==> src/rtl/iir_pkg.sv <==
// Shared types and width helpers for the TDM biquad filter.
// Saturation is selected at build time with IIR_SATURATE_EN.
package iir_pkg;

  typedef enum logic [2:0] {
    COEF_B0 = 3'd0,
    COEF_B1 = 3'd1,
    COEF_B2 = 3'd2,
    COEF_A1 = 3'd3,
    COEF_A2 = 3'd4
  } coef_e;

  typedef enum logic [1:0] {
    ST_IDLE,
    ST_MAC,
    ST_OUT
  } state_e;

  function automatic int ch_w(input int n);
    return (n > 1) ? $clog2(n) : 1;
  endfunction

  function automatic int op_w(input int win, input int wout);
    return (win > wout) ? win : wout;
  endfunction

  function automatic int prod_w(input int win, input int wout,
                                input int wc);
    return op_w(win, wout) + wc;
  endfunction

  function automatic int acc_w(input int win, input int wout,
                               input int wc, input int g);
    return prod_w(win, wout, wc) + g;
  endfunction

endpackage

==> src/rtl/iir_biquad_tdm_if.sv <==
// Sample, coefficient and result signals of the TDM biquad.
interface iir_biquad_tdm_if #(
  parameter int WIN   = 17,
  parameter int WOUT  = 17,
  parameter int WCOEF = 17,
  parameter int CHW   = 2
);
  logic                    in_valid;
  logic                    in_ready;
  logic [CHW-1:0]          in_ch;
  logic signed [WIN-1:0]   x;
  logic                    coef_we;
  logic [2:0]              coef_sel;
  logic signed [WCOEF-1:0] coef_data;
  logic                    out_valid;
  logic [CHW-1:0]          out_ch;
  logic signed [WOUT-1:0]  y;
  logic                    ovf;

  modport master (
    output in_valid, in_ch, x,
    output coef_we, coef_sel, coef_data,
    input  in_ready, out_valid, out_ch, y, ovf
  );

  modport slave (
    input  in_valid, in_ch, x,
    input  coef_we, coef_sel, coef_data,
    output in_ready, out_valid, out_ch, y, ovf
  );
endinterface

==> src/rtl/iir_mac.sv <==
// Signed multiply-accumulate with clear, then shift/fit to output width.
// IIR_SATURATE_EN selects clipping instead of two's-complement wrap.
module iir_mac #(
  parameter int OPW   = 17,
  parameter int WCOEF = 17,
  parameter int GUARD = 4,
  parameter int FRAC  = 16,
  parameter int WOUT  = 17
) (
  input  logic                    clk,
  input  logic                    reset,
  input  logic                    clr_i,
  input  logic                    en_i,
  input  logic                    sub_i,
  input  logic signed [OPW-1:0]   op_i,
  input  logic signed [WCOEF-1:0] coef_i,
  output logic signed [WOUT-1:0]  q_o,
  output logic                    ovf_o
);
  localparam int PW = OPW + WCOEF;
  localparam int AW = PW + GUARD;
  localparam int SW = AW - FRAC;

  logic signed [PW-1:0] prod;
  logic signed [AW-1:0] prod_x;
  logic signed [AW-1:0] acc_q, acc_d;
  logic [SW-1:0]        sh;
  logic                 fits;

  assign prod   = op_i * coef_i;
  assign prod_x = {{GUARD{prod[PW-1]}}, prod};

  always_comb begin
    acc_d = acc_q;
    if (clr_i) acc_d = '0;
    else if (en_i && sub_i) acc_d = acc_q - prod_x;
    else if (en_i) acc_d = acc_q + prod_x;
  end

  always_ff @(posedge clk) begin
    if (reset) acc_q <= '0;
    else       acc_q <= acc_d;
  end

  // Dropping the low FRAC bits is an arithmetic shift (floor).
  assign sh    = acc_q[AW-1:FRAC];
  assign fits  = (&sh[SW-1:WOUT-1]) | ~(|sh[SW-1:WOUT-1]);
  assign ovf_o = ~fits;

`ifdef IIR_SATURATE_EN
  always_comb begin
    q_o = sh[WOUT-1:0];
    if (!fits && sh[SW-1])  q_o = {1'b1, {(WOUT-1){1'b0}}};
    if (!fits && !sh[SW-1]) q_o = {1'b0, {(WOUT-1){1'b1}}};
  end
`else
  assign q_o = sh[WOUT-1:0];
`endif
endmodule

==> src/rtl/iir_biquad_tdm.sv <==
// Direct-form-I biquad shared by NUM_CH channels over one MAC.
// Build with IIR_SATURATE_EN to clip instead of wrap on overflow.
module iir_biquad_tdm
  import iir_pkg::*;
#(
  parameter int WORD_LEN_IN    = 17,
  parameter int WORD_FRAC_IN   = 16,
  parameter int WORD_LEN_OUT   = 17,
  parameter int WORD_FRAC_OUT  = 16,
  parameter int WORD_LEN_COEF  = 17,
  parameter int WORD_FRAC_COEF = 16,
  parameter int ACC_GUARD      = 4,
  parameter int NUM_CH         = 4
) (
  input logic              clk,
  input logic              reset,
  iir_biquad_tdm_if.slave  bus
);
  localparam int CH_W = ch_w(NUM_CH);
  localparam int OPW  = op_w(WORD_LEN_IN, WORD_LEN_OUT);
  localparam logic [CH_W:0] NCH = (CH_W+1)'(NUM_CH);

  if (WORD_FRAC_OUT != WORD_FRAC_IN) begin : g_frac_chk
    $error("WORD_FRAC_OUT must equal WORD_FRAC_IN");
  end
  if (NUM_CH < 1) begin : g_nch_chk
    $error("NUM_CH must be at least 1");
  end

  state_e state_q, state_d;
  coef_e  tap_q, tap_d;

  logic [CH_W-1:0]                 ch_q, idx, out_ch_q;
  logic signed [WORD_LEN_IN-1:0]   x_q;
  logic signed [WORD_LEN_COEF-1:0] coef_q [5];
  logic signed [WORD_LEN_IN-1:0]   x1_q [NUM_CH];
  logic signed [WORD_LEN_IN-1:0]   x2_q [NUM_CH];
  logic signed [WORD_LEN_OUT-1:0]  y1_q [NUM_CH];
  logic signed [WORD_LEN_OUT-1:0]  y2_q [NUM_CH];
  logic signed [WORD_LEN_OUT-1:0]  y_q, mac_q;
  logic signed [OPW-1:0]           op;
  logic signed [WORD_LEN_COEF-1:0] cf;
  logic in_ready, accept, ch_ok, sub;
  logic out_valid_q, ovf_q, mac_ovf;

  assign in_ready = (state_q == ST_IDLE);
  assign accept   = in_ready && bus.in_valid;
  assign ch_ok    = ({1'b0, ch_q} < NCH);
  assign idx      = ch_ok ? ch_q : '0;

  always_comb begin
    state_d = state_q;
    tap_d   = tap_q;
    unique case (state_q)
      ST_IDLE: if (bus.in_valid) begin
        state_d = ST_MAC;
        tap_d   = COEF_B0;
      end
      ST_MAC: begin
        tap_d = coef_e'(tap_q + 3'd1);
        if (tap_q == COEF_A2) begin
          state_d = ST_OUT;
          tap_d   = COEF_B0;
        end
      end
      ST_OUT:  state_d = ST_IDLE;
      default: state_d = ST_IDLE;
    endcase
  end

  // Out-of-range channels run against zero history.
  always_comb begin
    op  = '0;
    cf  = '0;
    sub = 1'b0;
    unique case (tap_q)
      COEF_B0: begin op = x_q; cf = coef_q[0]; end
      COEF_B1: begin
        op = ch_ok ? x1_q[idx] : '0;
        cf = coef_q[1];
      end
      COEF_B2: begin
        op = ch_ok ? x2_q[idx] : '0;
        cf = coef_q[2];
      end
      COEF_A1: begin
        op  = ch_ok ? y1_q[idx] : '0;
        cf  = coef_q[3];
        sub = 1'b1;
      end
      COEF_A2: begin
        op  = ch_ok ? y2_q[idx] : '0;
        cf  = coef_q[4];
        sub = 1'b1;
      end
      default: ;
    endcase
  end

  iir_mac #(
    .OPW   (OPW),
    .WCOEF (WORD_LEN_COEF),
    .GUARD (ACC_GUARD),
    .FRAC  (WORD_FRAC_COEF),
    .WOUT  (WORD_LEN_OUT)
  ) u_mac (
    .clk    (clk),
    .reset  (reset),
    .clr_i  (accept),
    .en_i   (state_q == ST_MAC),
    .sub_i  (sub),
    .op_i   (op),
    .coef_i (cf),
    .q_o    (mac_q),
    .ovf_o  (mac_ovf)
  );

  always_ff @(posedge clk) begin
    if (reset) begin
      state_q     <= ST_IDLE;
      tap_q       <= COEF_B0;
      ch_q        <= '0;
      x_q         <= '0;
      out_valid_q <= 1'b0;
      out_ch_q    <= '0;
      y_q         <= '0;
      ovf_q       <= 1'b0;
      for (int i = 0; i < 5; i++) coef_q[i] <= '0;
      for (int c = 0; c < NUM_CH; c++) begin
        x1_q[c] <= '0;
        x2_q[c] <= '0;
        y1_q[c] <= '0;
        y2_q[c] <= '0;
      end
    end else begin
      state_q     <= state_d;
      tap_q       <= tap_d;
      out_valid_q <= 1'b0;
      if (accept) begin
        ch_q <= bus.in_ch;
        x_q  <= bus.x;
      end
      if (in_ready && bus.coef_we && bus.coef_sel <= 3'd4)
        coef_q[bus.coef_sel] <= bus.coef_data;
      if (state_q == ST_OUT && ch_ok) begin
        x2_q[idx]   <= x1_q[idx];
        x1_q[idx]   <= x_q;
        y2_q[idx]   <= y1_q[idx];
        y1_q[idx]   <= mac_q;
        y_q         <= mac_q;
        ovf_q       <= mac_ovf;
        out_ch_q    <= ch_q;
        out_valid_q <= 1'b1;
      end
    end
  end

  assign bus.in_ready  = in_ready;
  assign bus.out_valid = out_valid_q;
  assign bus.out_ch    = out_ch_q;
  assign bus.y         = y_q;
  assign bus.ovf       = ovf_q;
endmodule

==> src/flat_wrapper.sv <==
// flat-port wrapper written by rule: the top's interface ports become plain ports
module iir_biquad_tdm_flat import iir_pkg::*;
#(
  parameter int WORD_LEN_IN    = 17,
  parameter int WORD_FRAC_IN   = 16,
  parameter int WORD_LEN_OUT   = 17,
  parameter int WORD_FRAC_OUT  = 16,
  parameter int WORD_LEN_COEF  = 17,
  parameter int WORD_FRAC_COEF = 16,
  parameter int ACC_GUARD      = 4,
  parameter int NUM_CH         = 4
)
  (clk, reset, bus_in_valid, bus_in_ch, bus_x, bus_coef_we, bus_coef_sel, bus_coef_data, bus_in_ready, bus_out_valid, bus_out_ch, bus_y, bus_ovf);
  iir_biquad_tdm_if #(.WIN(17), .WOUT(17), .WCOEF(17), .CHW(2)) bus_i ();
  input logic clk;
  input logic reset;
  input wire logic [$bits(bus_i.in_valid)-1:0] bus_in_valid;
  input wire logic [$bits(bus_i.in_ch)-1:0] bus_in_ch;
  input wire logic [$bits(bus_i.x)-1:0] bus_x;
  input wire logic [$bits(bus_i.coef_we)-1:0] bus_coef_we;
  input wire logic [$bits(bus_i.coef_sel)-1:0] bus_coef_sel;
  input wire logic [$bits(bus_i.coef_data)-1:0] bus_coef_data;
  output wire logic [$bits(bus_i.in_ready)-1:0] bus_in_ready;
  output wire logic [$bits(bus_i.out_valid)-1:0] bus_out_valid;
  output wire logic [$bits(bus_i.out_ch)-1:0] bus_out_ch;
  output wire logic [$bits(bus_i.y)-1:0] bus_y;
  output wire logic [$bits(bus_i.ovf)-1:0] bus_ovf;
  assign bus_i.in_valid = bus_in_valid;
  assign bus_i.in_ch = bus_in_ch;
  assign bus_i.x = bus_x;
  assign bus_i.coef_we = bus_coef_we;
  assign bus_i.coef_sel = bus_coef_sel;
  assign bus_i.coef_data = bus_coef_data;
  assign bus_in_ready = bus_i.in_ready;
  assign bus_out_valid = bus_i.out_valid;
  assign bus_out_ch = bus_i.out_ch;
  assign bus_y = bus_i.y;
  assign bus_ovf = bus_i.ovf;
  iir_biquad_tdm #(.WORD_LEN_IN(WORD_LEN_IN), .WORD_FRAC_IN(WORD_FRAC_IN), .WORD_LEN_OUT(WORD_LEN_OUT), .WORD_FRAC_OUT(WORD_FRAC_OUT), .WORD_LEN_COEF(WORD_LEN_COEF), .WORD_FRAC_COEF(WORD_FRAC_COEF), .ACC_GUARD(ACC_GUARD), .NUM_CH(NUM_CH)) u_core (.clk(clk), .reset(reset), .bus(bus_i));
endmodule
==> config.mk <==
export PLATFORM = ihp-sg13g2
export DESIGN_NAME = iir_biquad_tdm_flat
export DESIGN_NICKNAME = d
export VERILOG_FILES = /design/src/rtl/iir_pkg.sv /design/src/rtl/iir_biquad_tdm_if.sv /design/src/rtl/iir_mac.sv /design/src/rtl/iir_biquad_tdm.sv /design/src/flat_wrapper.sv
export SDC_FILE = /design/constraint.sdc
export NUM_CORES = 2
export LEC_CHECK = 0
export BUFFER_PORTS_ARGS = -buffer_cell sg13g2_buf_2
export CAP_MARGIN = 20
export CORE_AREA = 18 18 389 392
export DETAILED_ROUTE_END_ITERATION = 8
export DIE_AREA = 0 0 407 410
export GPL_TIMING_DRIVEN = 0
export PLACE_DENSITY = 0.86
export SYNTH_ARGS = -nofsm -noshare
export SYNTH_HDL_FRONTEND = slang
export SYNTH_SLANG_ARGS = --single-unit
==> constraint.sdc <==
create_clock -name clk -period 6.5 [get_ports clk]
set_input_delay 0.325 -clock clk [delete_from_list [all_inputs] [get_ports clk]]
set_output_delay 0.325 -clock clk [all_outputs]
set_load 0.02 [all_outputs]
## After elaboration in Yosys (flattened, before gate mapping)

Memories as Yosys holds them, arrays and structs flattened. A register that Yosys moved wholly into a read port is not among the register bits.
Cells that the tools add are included.

- Equality and inequality tests: 8
- Reduce and logical (&&, ||, !) cells: 19
- Add/subtract/negate cells: 3
- $lt $le $gt $ge: 1
- $mul: 1
- Muxes and demuxes: 42
- Bitwise operators: 3

Operators by type and width:

| kind | number |
|---|---|
| 17-bit one-hot mux with 5 select lines | 2 |
| 17-bit two-way mux | 5 |
| 17-bit OR reduction | 5 |
| 38-bit two-way mux | 2 |
| 38-bit by 34-bit adder with 38-bit output | 1 |
| 38-bit by 34-bit subtractor with 38-bit output | 1 |
| 17-bit by 17-bit multiplier with 34-bit output | 1 |
| 2-bit two-way mux | 14 |
| 1-bit two-way mux | 14 |
| 3-bit two-way mux | 3 |
| 3-bit by 2-bit equality test with 1-bit output, second input constant | 2 |
| 3-bit one-hot mux with 2 select lines | 1 |
| 6-bit AND reduction | 1 |
| 6-bit OR reduction | 1 |
| 1-bit logical AND | 4 |
| 2-bit one-hot mux with 2 select lines | 1 |
| 2-bit AND reduction | 2 |
| 2-bit nonzero test | 2 |
| 2-bit OR reduction | 2 |
| 3-bit by 1-bit adder with 3-bit output, second input constant | 1 |
| 3-bit by 1-bit equality test with 1-bit output, second input constant | 1 |
| 3-bit equality test, second input constant | 1 |
| 3-bit <= comparator, second input constant | 1 |
| 3-bit zero test | 1 |
| 7 further kinds | 8 |

- Word-level logic and storage cells: 91
- Input port bits: 43
- RAM bits: 357
- Flip-flop bits (word level): 83
- Memories: 5
- Output and inout bits: 22

Memory list:

| name | depth | width | read ports | clocked after Yosys merged registers in | write ports | line | RTL |
|---|---|---|---|---|---|---|---|
| u_core.coef_q | 5 | 17 | 5 | 0 | 5 | iir_biquad_tdm.sv:35 | `logic signed [WORD_LEN_COEF-1:0] coef_q [5];` |
| u_core.x1_q | 4 | 17 | 1 | 1 | 4 | iir_biquad_tdm.sv:36 | `logic signed [WORD_LEN_IN-1:0] x1_q [NUM_CH];` |
| u_core.x2_q | 4 | 17 | 1 | 1 | 4 | iir_biquad_tdm.sv:37 | `logic signed [WORD_LEN_IN-1:0] x2_q [NUM_CH];` |
| u_core.y1_q | 4 | 17 | 1 | 1 | 4 | iir_biquad_tdm.sv:38 | `logic signed [WORD_LEN_OUT-1:0] y1_q [NUM_CH];` |
| u_core.y2_q | 4 | 17 | 1 | 1 | 4 | iir_biquad_tdm.sv:39 | `logic signed [WORD_LEN_OUT-1:0] y2_q [NUM_CH];` |

## Logic depth before layout (Yosys ltp)

- Depth in word-level cells: 8
- Mapped depth: 63
- Mapped depth without buffers: 45

## Modules after synthesis

Synthesis repeated with hierarchy kept, for this count alone.

- Cells, all modules: 5529
- Area total of the unflattened synthesis: 72931.1 um^2

Modules (own cells, without submodules):

| module | area each (um^2) | cells an instance | sequential area each (um^2) | times used |
|---|---|---|---|---|
| iir_biquad_tdm | 37716.6 | 2146 | 19791.5 | 1 |
| iir_mac | 35214.5 | 3383 | 1861.6 | 1 |

## Least setup slack after synthesis

Ideal clock, no wire load.

- Kind: reg2reg
- Start point: register with a tool-made name
- End point: register u_core.u_mac.acc_q[37]
- Data required time: 6.377 ns
- Clock period less this slack: 6.759 ns
- Arrival: 6.636 ns
- Setup slack: -0.259 ns
- Path buffers: 13
- Cell stages (with the launch flop): 58
- Setup time: 0.123 ns
- Path through: dfrbpq_1 buf_16 buf_16 buf_8 mux4_1 a22oi_1 nand3_1 buf_4 a221oi_1 or3_1 buf_8 and3_2 buf_4 or4_1 nand4_1 xnor2_1 buf_8 xnor2_1 (+22 left out) nand4_1 a221oi_1 o21ai_1 a21oi_2 a21o_1 nand3_1 a21oi_2 o21ai_1 o21ai_1 a221oi_1 o21ai_1 a22oi_1 buf_4 or4_2 buf_8 o21ai_1 xnor2_1 nor2_2

RTL lines:

| element | line | RTL |
|---|---|---|
| end signal, assigned | iir_mac.sv:41 | `if (reset) acc_q <= '0;` |
| end signal, assigned | iir_mac.sv:42 | `else acc_q <= acc_d;` |
| end, declared | iir_mac.sv:26 | `logic signed [AW-1:0] acc_q, acc_d;` |

==> out/summary.txt <==
outcome: complete, but fails checks
failing checks: setup timing
buffers added on ports: 45
Die Wd: 407 um
Slew Limit Fails: 0
number of diodes: 0
register area share after synthesis: 28.8%
Pwr Total: 7.84 mW
power share of the combinational group: 22.6%
setup TNS: -21.31 ns
minimum clock period: 8.37 ns
WP data arrival: 8.54 ns
Avg Inst Size Synth: 13.3 um^2
Tot GR Track Use: 17.0%
CTS H-tree depth: 3
Commonest cells post-synth: nand2_1 (797), o21ai_1 (584), xnor2_1 (484), nor2_1 (463), dfrbpq_1 (442)
Final #Nets: 7,168
max-fanout violation count: 0
RSZ-0062 raised after global routing: true
Syn Inst Count: 5,679
Yosys cell types: 49
CTS clk-pin slew, worst paths: 0.03 ns
DRC: 0
area grow syn2layout: 22.1%
max incr delay on CP: 0.26 ns
Clk pwr share: 29.5%
max-cap viol count: 0
die area: 167,000 um^2
initial antenna violation count: 1
n_taps: 0
CP Class: reg -> reg
die height: 410 um
worst clock skew: 0.0123 ns
starting density of the core: 54.8%
Mapped Area: 75,300 um^2
Sw Ratio: 23.3%
Critical Path RT: 6.67 ns
Max VDD drop: 6.59 mV
CTS sink count: 442
design area: 91,900 um^2
CP Launch Type: register
setup violators final: 18
Most common cell on crit path: buf_1
hold_buf cts: 0
DRT iter0 DRCs: 5,922
total grt overflow: 0
period utilisation layout: 129%
cts bufs inserted: 65
setup ws final: -1.87 ns
final hold vios: 0
gp weighted congestion: 0.580
Int Power: 6.01 mW
Crit path max-delay family: compound AO/OA/AOI/OAI gates
final WL: 238 mm
Skew-Pair Late Insertion Delay: 0.30 ns
hpwl dp: 169 mm
Vias: 49,600
number of synthesized register bits: 442
Final ANT Viol Nets: 0
Yosys top cell area share: 28.8%
FP Rows: 98
Main synth FF type: dfrbpq_1
I/O Pins: 65
CTS Buffer Depth: 3
P per Cell Area: 85.3 nW/um^2
layout cell share with drive strength beyond 1: 11.2%
Hold Crit Class: in -> reg
synth top area cells: dfrbpq_1 (29%), xnor2_1 (9.3%), nand2_1 (7.7%), o21ai_1 (7.0%), nor2_1 (4.5%)
DR vias/cell: 6.96
CORE AREA: 137,000 um^2
P_leak: 3580 nW
Pre-antenna DRT Iters: 7
root buffer selected by CTS: buf_16
CTS tree: built
Max-Slew Margin vs Limit: 82.7%
fmax: 0.119 GHz
vias in the first global route: 43,400
Seq pwr share: 47.9%
area leader, netlist: dfrbpq_1
worst-margin pin slew: 0.434 ns
CP max-delay cell: or4_2
Sw Pwr: 1.82 mW
first-pass GRT wire length: 329 mm
WL/cell: 33.5 um
count leader, synth: nand2_1
Synth Warn #: 1
Crit. End Element: register
placed instance area: 81,100 um^2
Buf/Inv on CP: 21
largest net degree at the start of global routing: 9
CP max FO: 8
## placed cells by master (no fill, tap or decap), types with 11 or more instances in the layout
cell / instances
inv_1: 165
buf_16: 121
buf_4: 104
buf_8: 121
nand3b_1: 16
buf_2: 255
nor2_2: 31
xor2_1: 133
a21o_1: 91
mux4_1: 32
buf_1: 1062
or4_1: 11
and2_1: 104
o21ai_1: 584
or2_1: 46
tiehi: 442
a22oi_1: 166
nor4_1: 23
nor2b_1: 99
mux2_1: 165
nand3_1: 151
or3_1: 29
nand2_2: 37
nor2_1: 441
and4_1: 29
nand2b_1: 338
a21oi_2: 47
dfrbpq_1: 438
mux2_2: 13
a221oi_1: 86
a21oi_1: 275
nand4_1: 58
nor3_1: 58
and3_1: 29
nor3_2: 15
xnor2_1: 484
nor4_2: 12
nand2_1: 769
## per-stage QoR
| step | cells | hold WS (ns) | setup WS, ns | util (%) |
|---|---|---|---|---|
| after CTS | 6954 | 0.153 | -1.05 | 65.2 |
| final | 7125 | 0.204 | -1.87 | 67.0 |
| after floorplan | 6120 | 0.277 | -0.188 | - |
| after global routing | 7125 | 0.156 | -2.11 | 67.0 |
| after detailed placement | 6466 | 0.290 | -3.39 | 59.1 |
| after global placement | 6165 | 0.287 | -1.68 | 57.5 |
## final cells by class
type / count / area (um^2)
Clock buffer: 66 / 2990
Buffer: 624 / 7230
Sequential cell: 442 / 21700
Fill cell: 6153 / 45400
Multi-Input combinational cell: 4405 / 46200
Inverter: 171 / 951
Timing Repair Buffer: 974 / 9660
Clock inverter: 1 / 5.44
Tie cell: 442 / 3210
## layer usage
layer   vias up  track usage, %  wire length (um)
Metal4      500            6.32             49000
Metal3     5334            23.1             87500
Metal5        -           0.500              3920
Metal2    22000            40.4             98000
Metal1    21800               -                 -
## path summary, 6_finish.rpt
check | end | cells after the start | start | slack, ns
worst max-delay path | u_core.u_mac.acc_q[37] | 63 | register | -1.87
worst min-delay path | u_core.x_q[6] | 3 | bus_x[6] | 0.20
worst max register to register | u_core.u_mac.acc_q[37] | 63 | register | -1.87
worst min register to register | u_core.bus.y[15] | 2 | u_core.bus.y[15] | 0.30
## worst register-to-register path, delay by kind of cell (launching register included)
| kind | cells | stage delay (ns) |
|---|---|---|
| mux | 1 | 0.23 |
| xor+xnor | 8 | 1.26 |
| buf+inv | 21 | 2.39 |
| compound gates | 21 | 2.67 |
| flops | 1 | 0.18 |
| simple gates | 12 | 1.50 |
## kinds of logic (layout without fill, tap and decap cells)
family	count (synthesis)	after routing	share of synthesized area (%)
AO/OA/AOI/OAI	1256	1256	16.7
XOR/XNOR	617	617	11.9
buffers and inverters	831	1836	10.6
flip-flops	442	442	28.8
multiplexers	210	210	5.92
other	1	442	0.00964
AND/OR/NAND/NOR	2322	2322	26.1
## power groups by stage
| stage | sequential, mW | clock, mW | combinational, mW |
|---|---|---|---|
| 2_1_floorplan | 3.78 | 0 | 0.919 |
| 3_3_place_gp | 3.78 | 0 | 1.17 |
| 3_5_place_dp | 3.78 | 0 | 1.25 |
| 4_1_cts | 3.75 | 2.28 | 1.53 |
| 5_1_grt | 3.76 | 2.38 | 1.86 |
| 6_report | 3.76 | 2.31 | 1.77 |
## flip-flops by register name (all words and copies together), names as in the netlist, 2 cells and up, named ones only
register            flops
u_core.coef_q          85
u_core.x1_q            68
u_core.x2_q            68
u_core.y1_q            68
u_core.y2_q            68
u_core.u_mac.acc_q     38
u_core.bus.y           17
u_core.x_q             17
u_core.tap_q            3
u_core.bus.out_ch       2
u_core.ch_q             2
u_core.state_q          2
## repair_timing
action,in CTS,in global routing
pin swaps,276,265
resized for setup,410,156
endpoints found under the setup margin,26,20
setup buffers,458,246
Power figures use the tool's default switching activity.
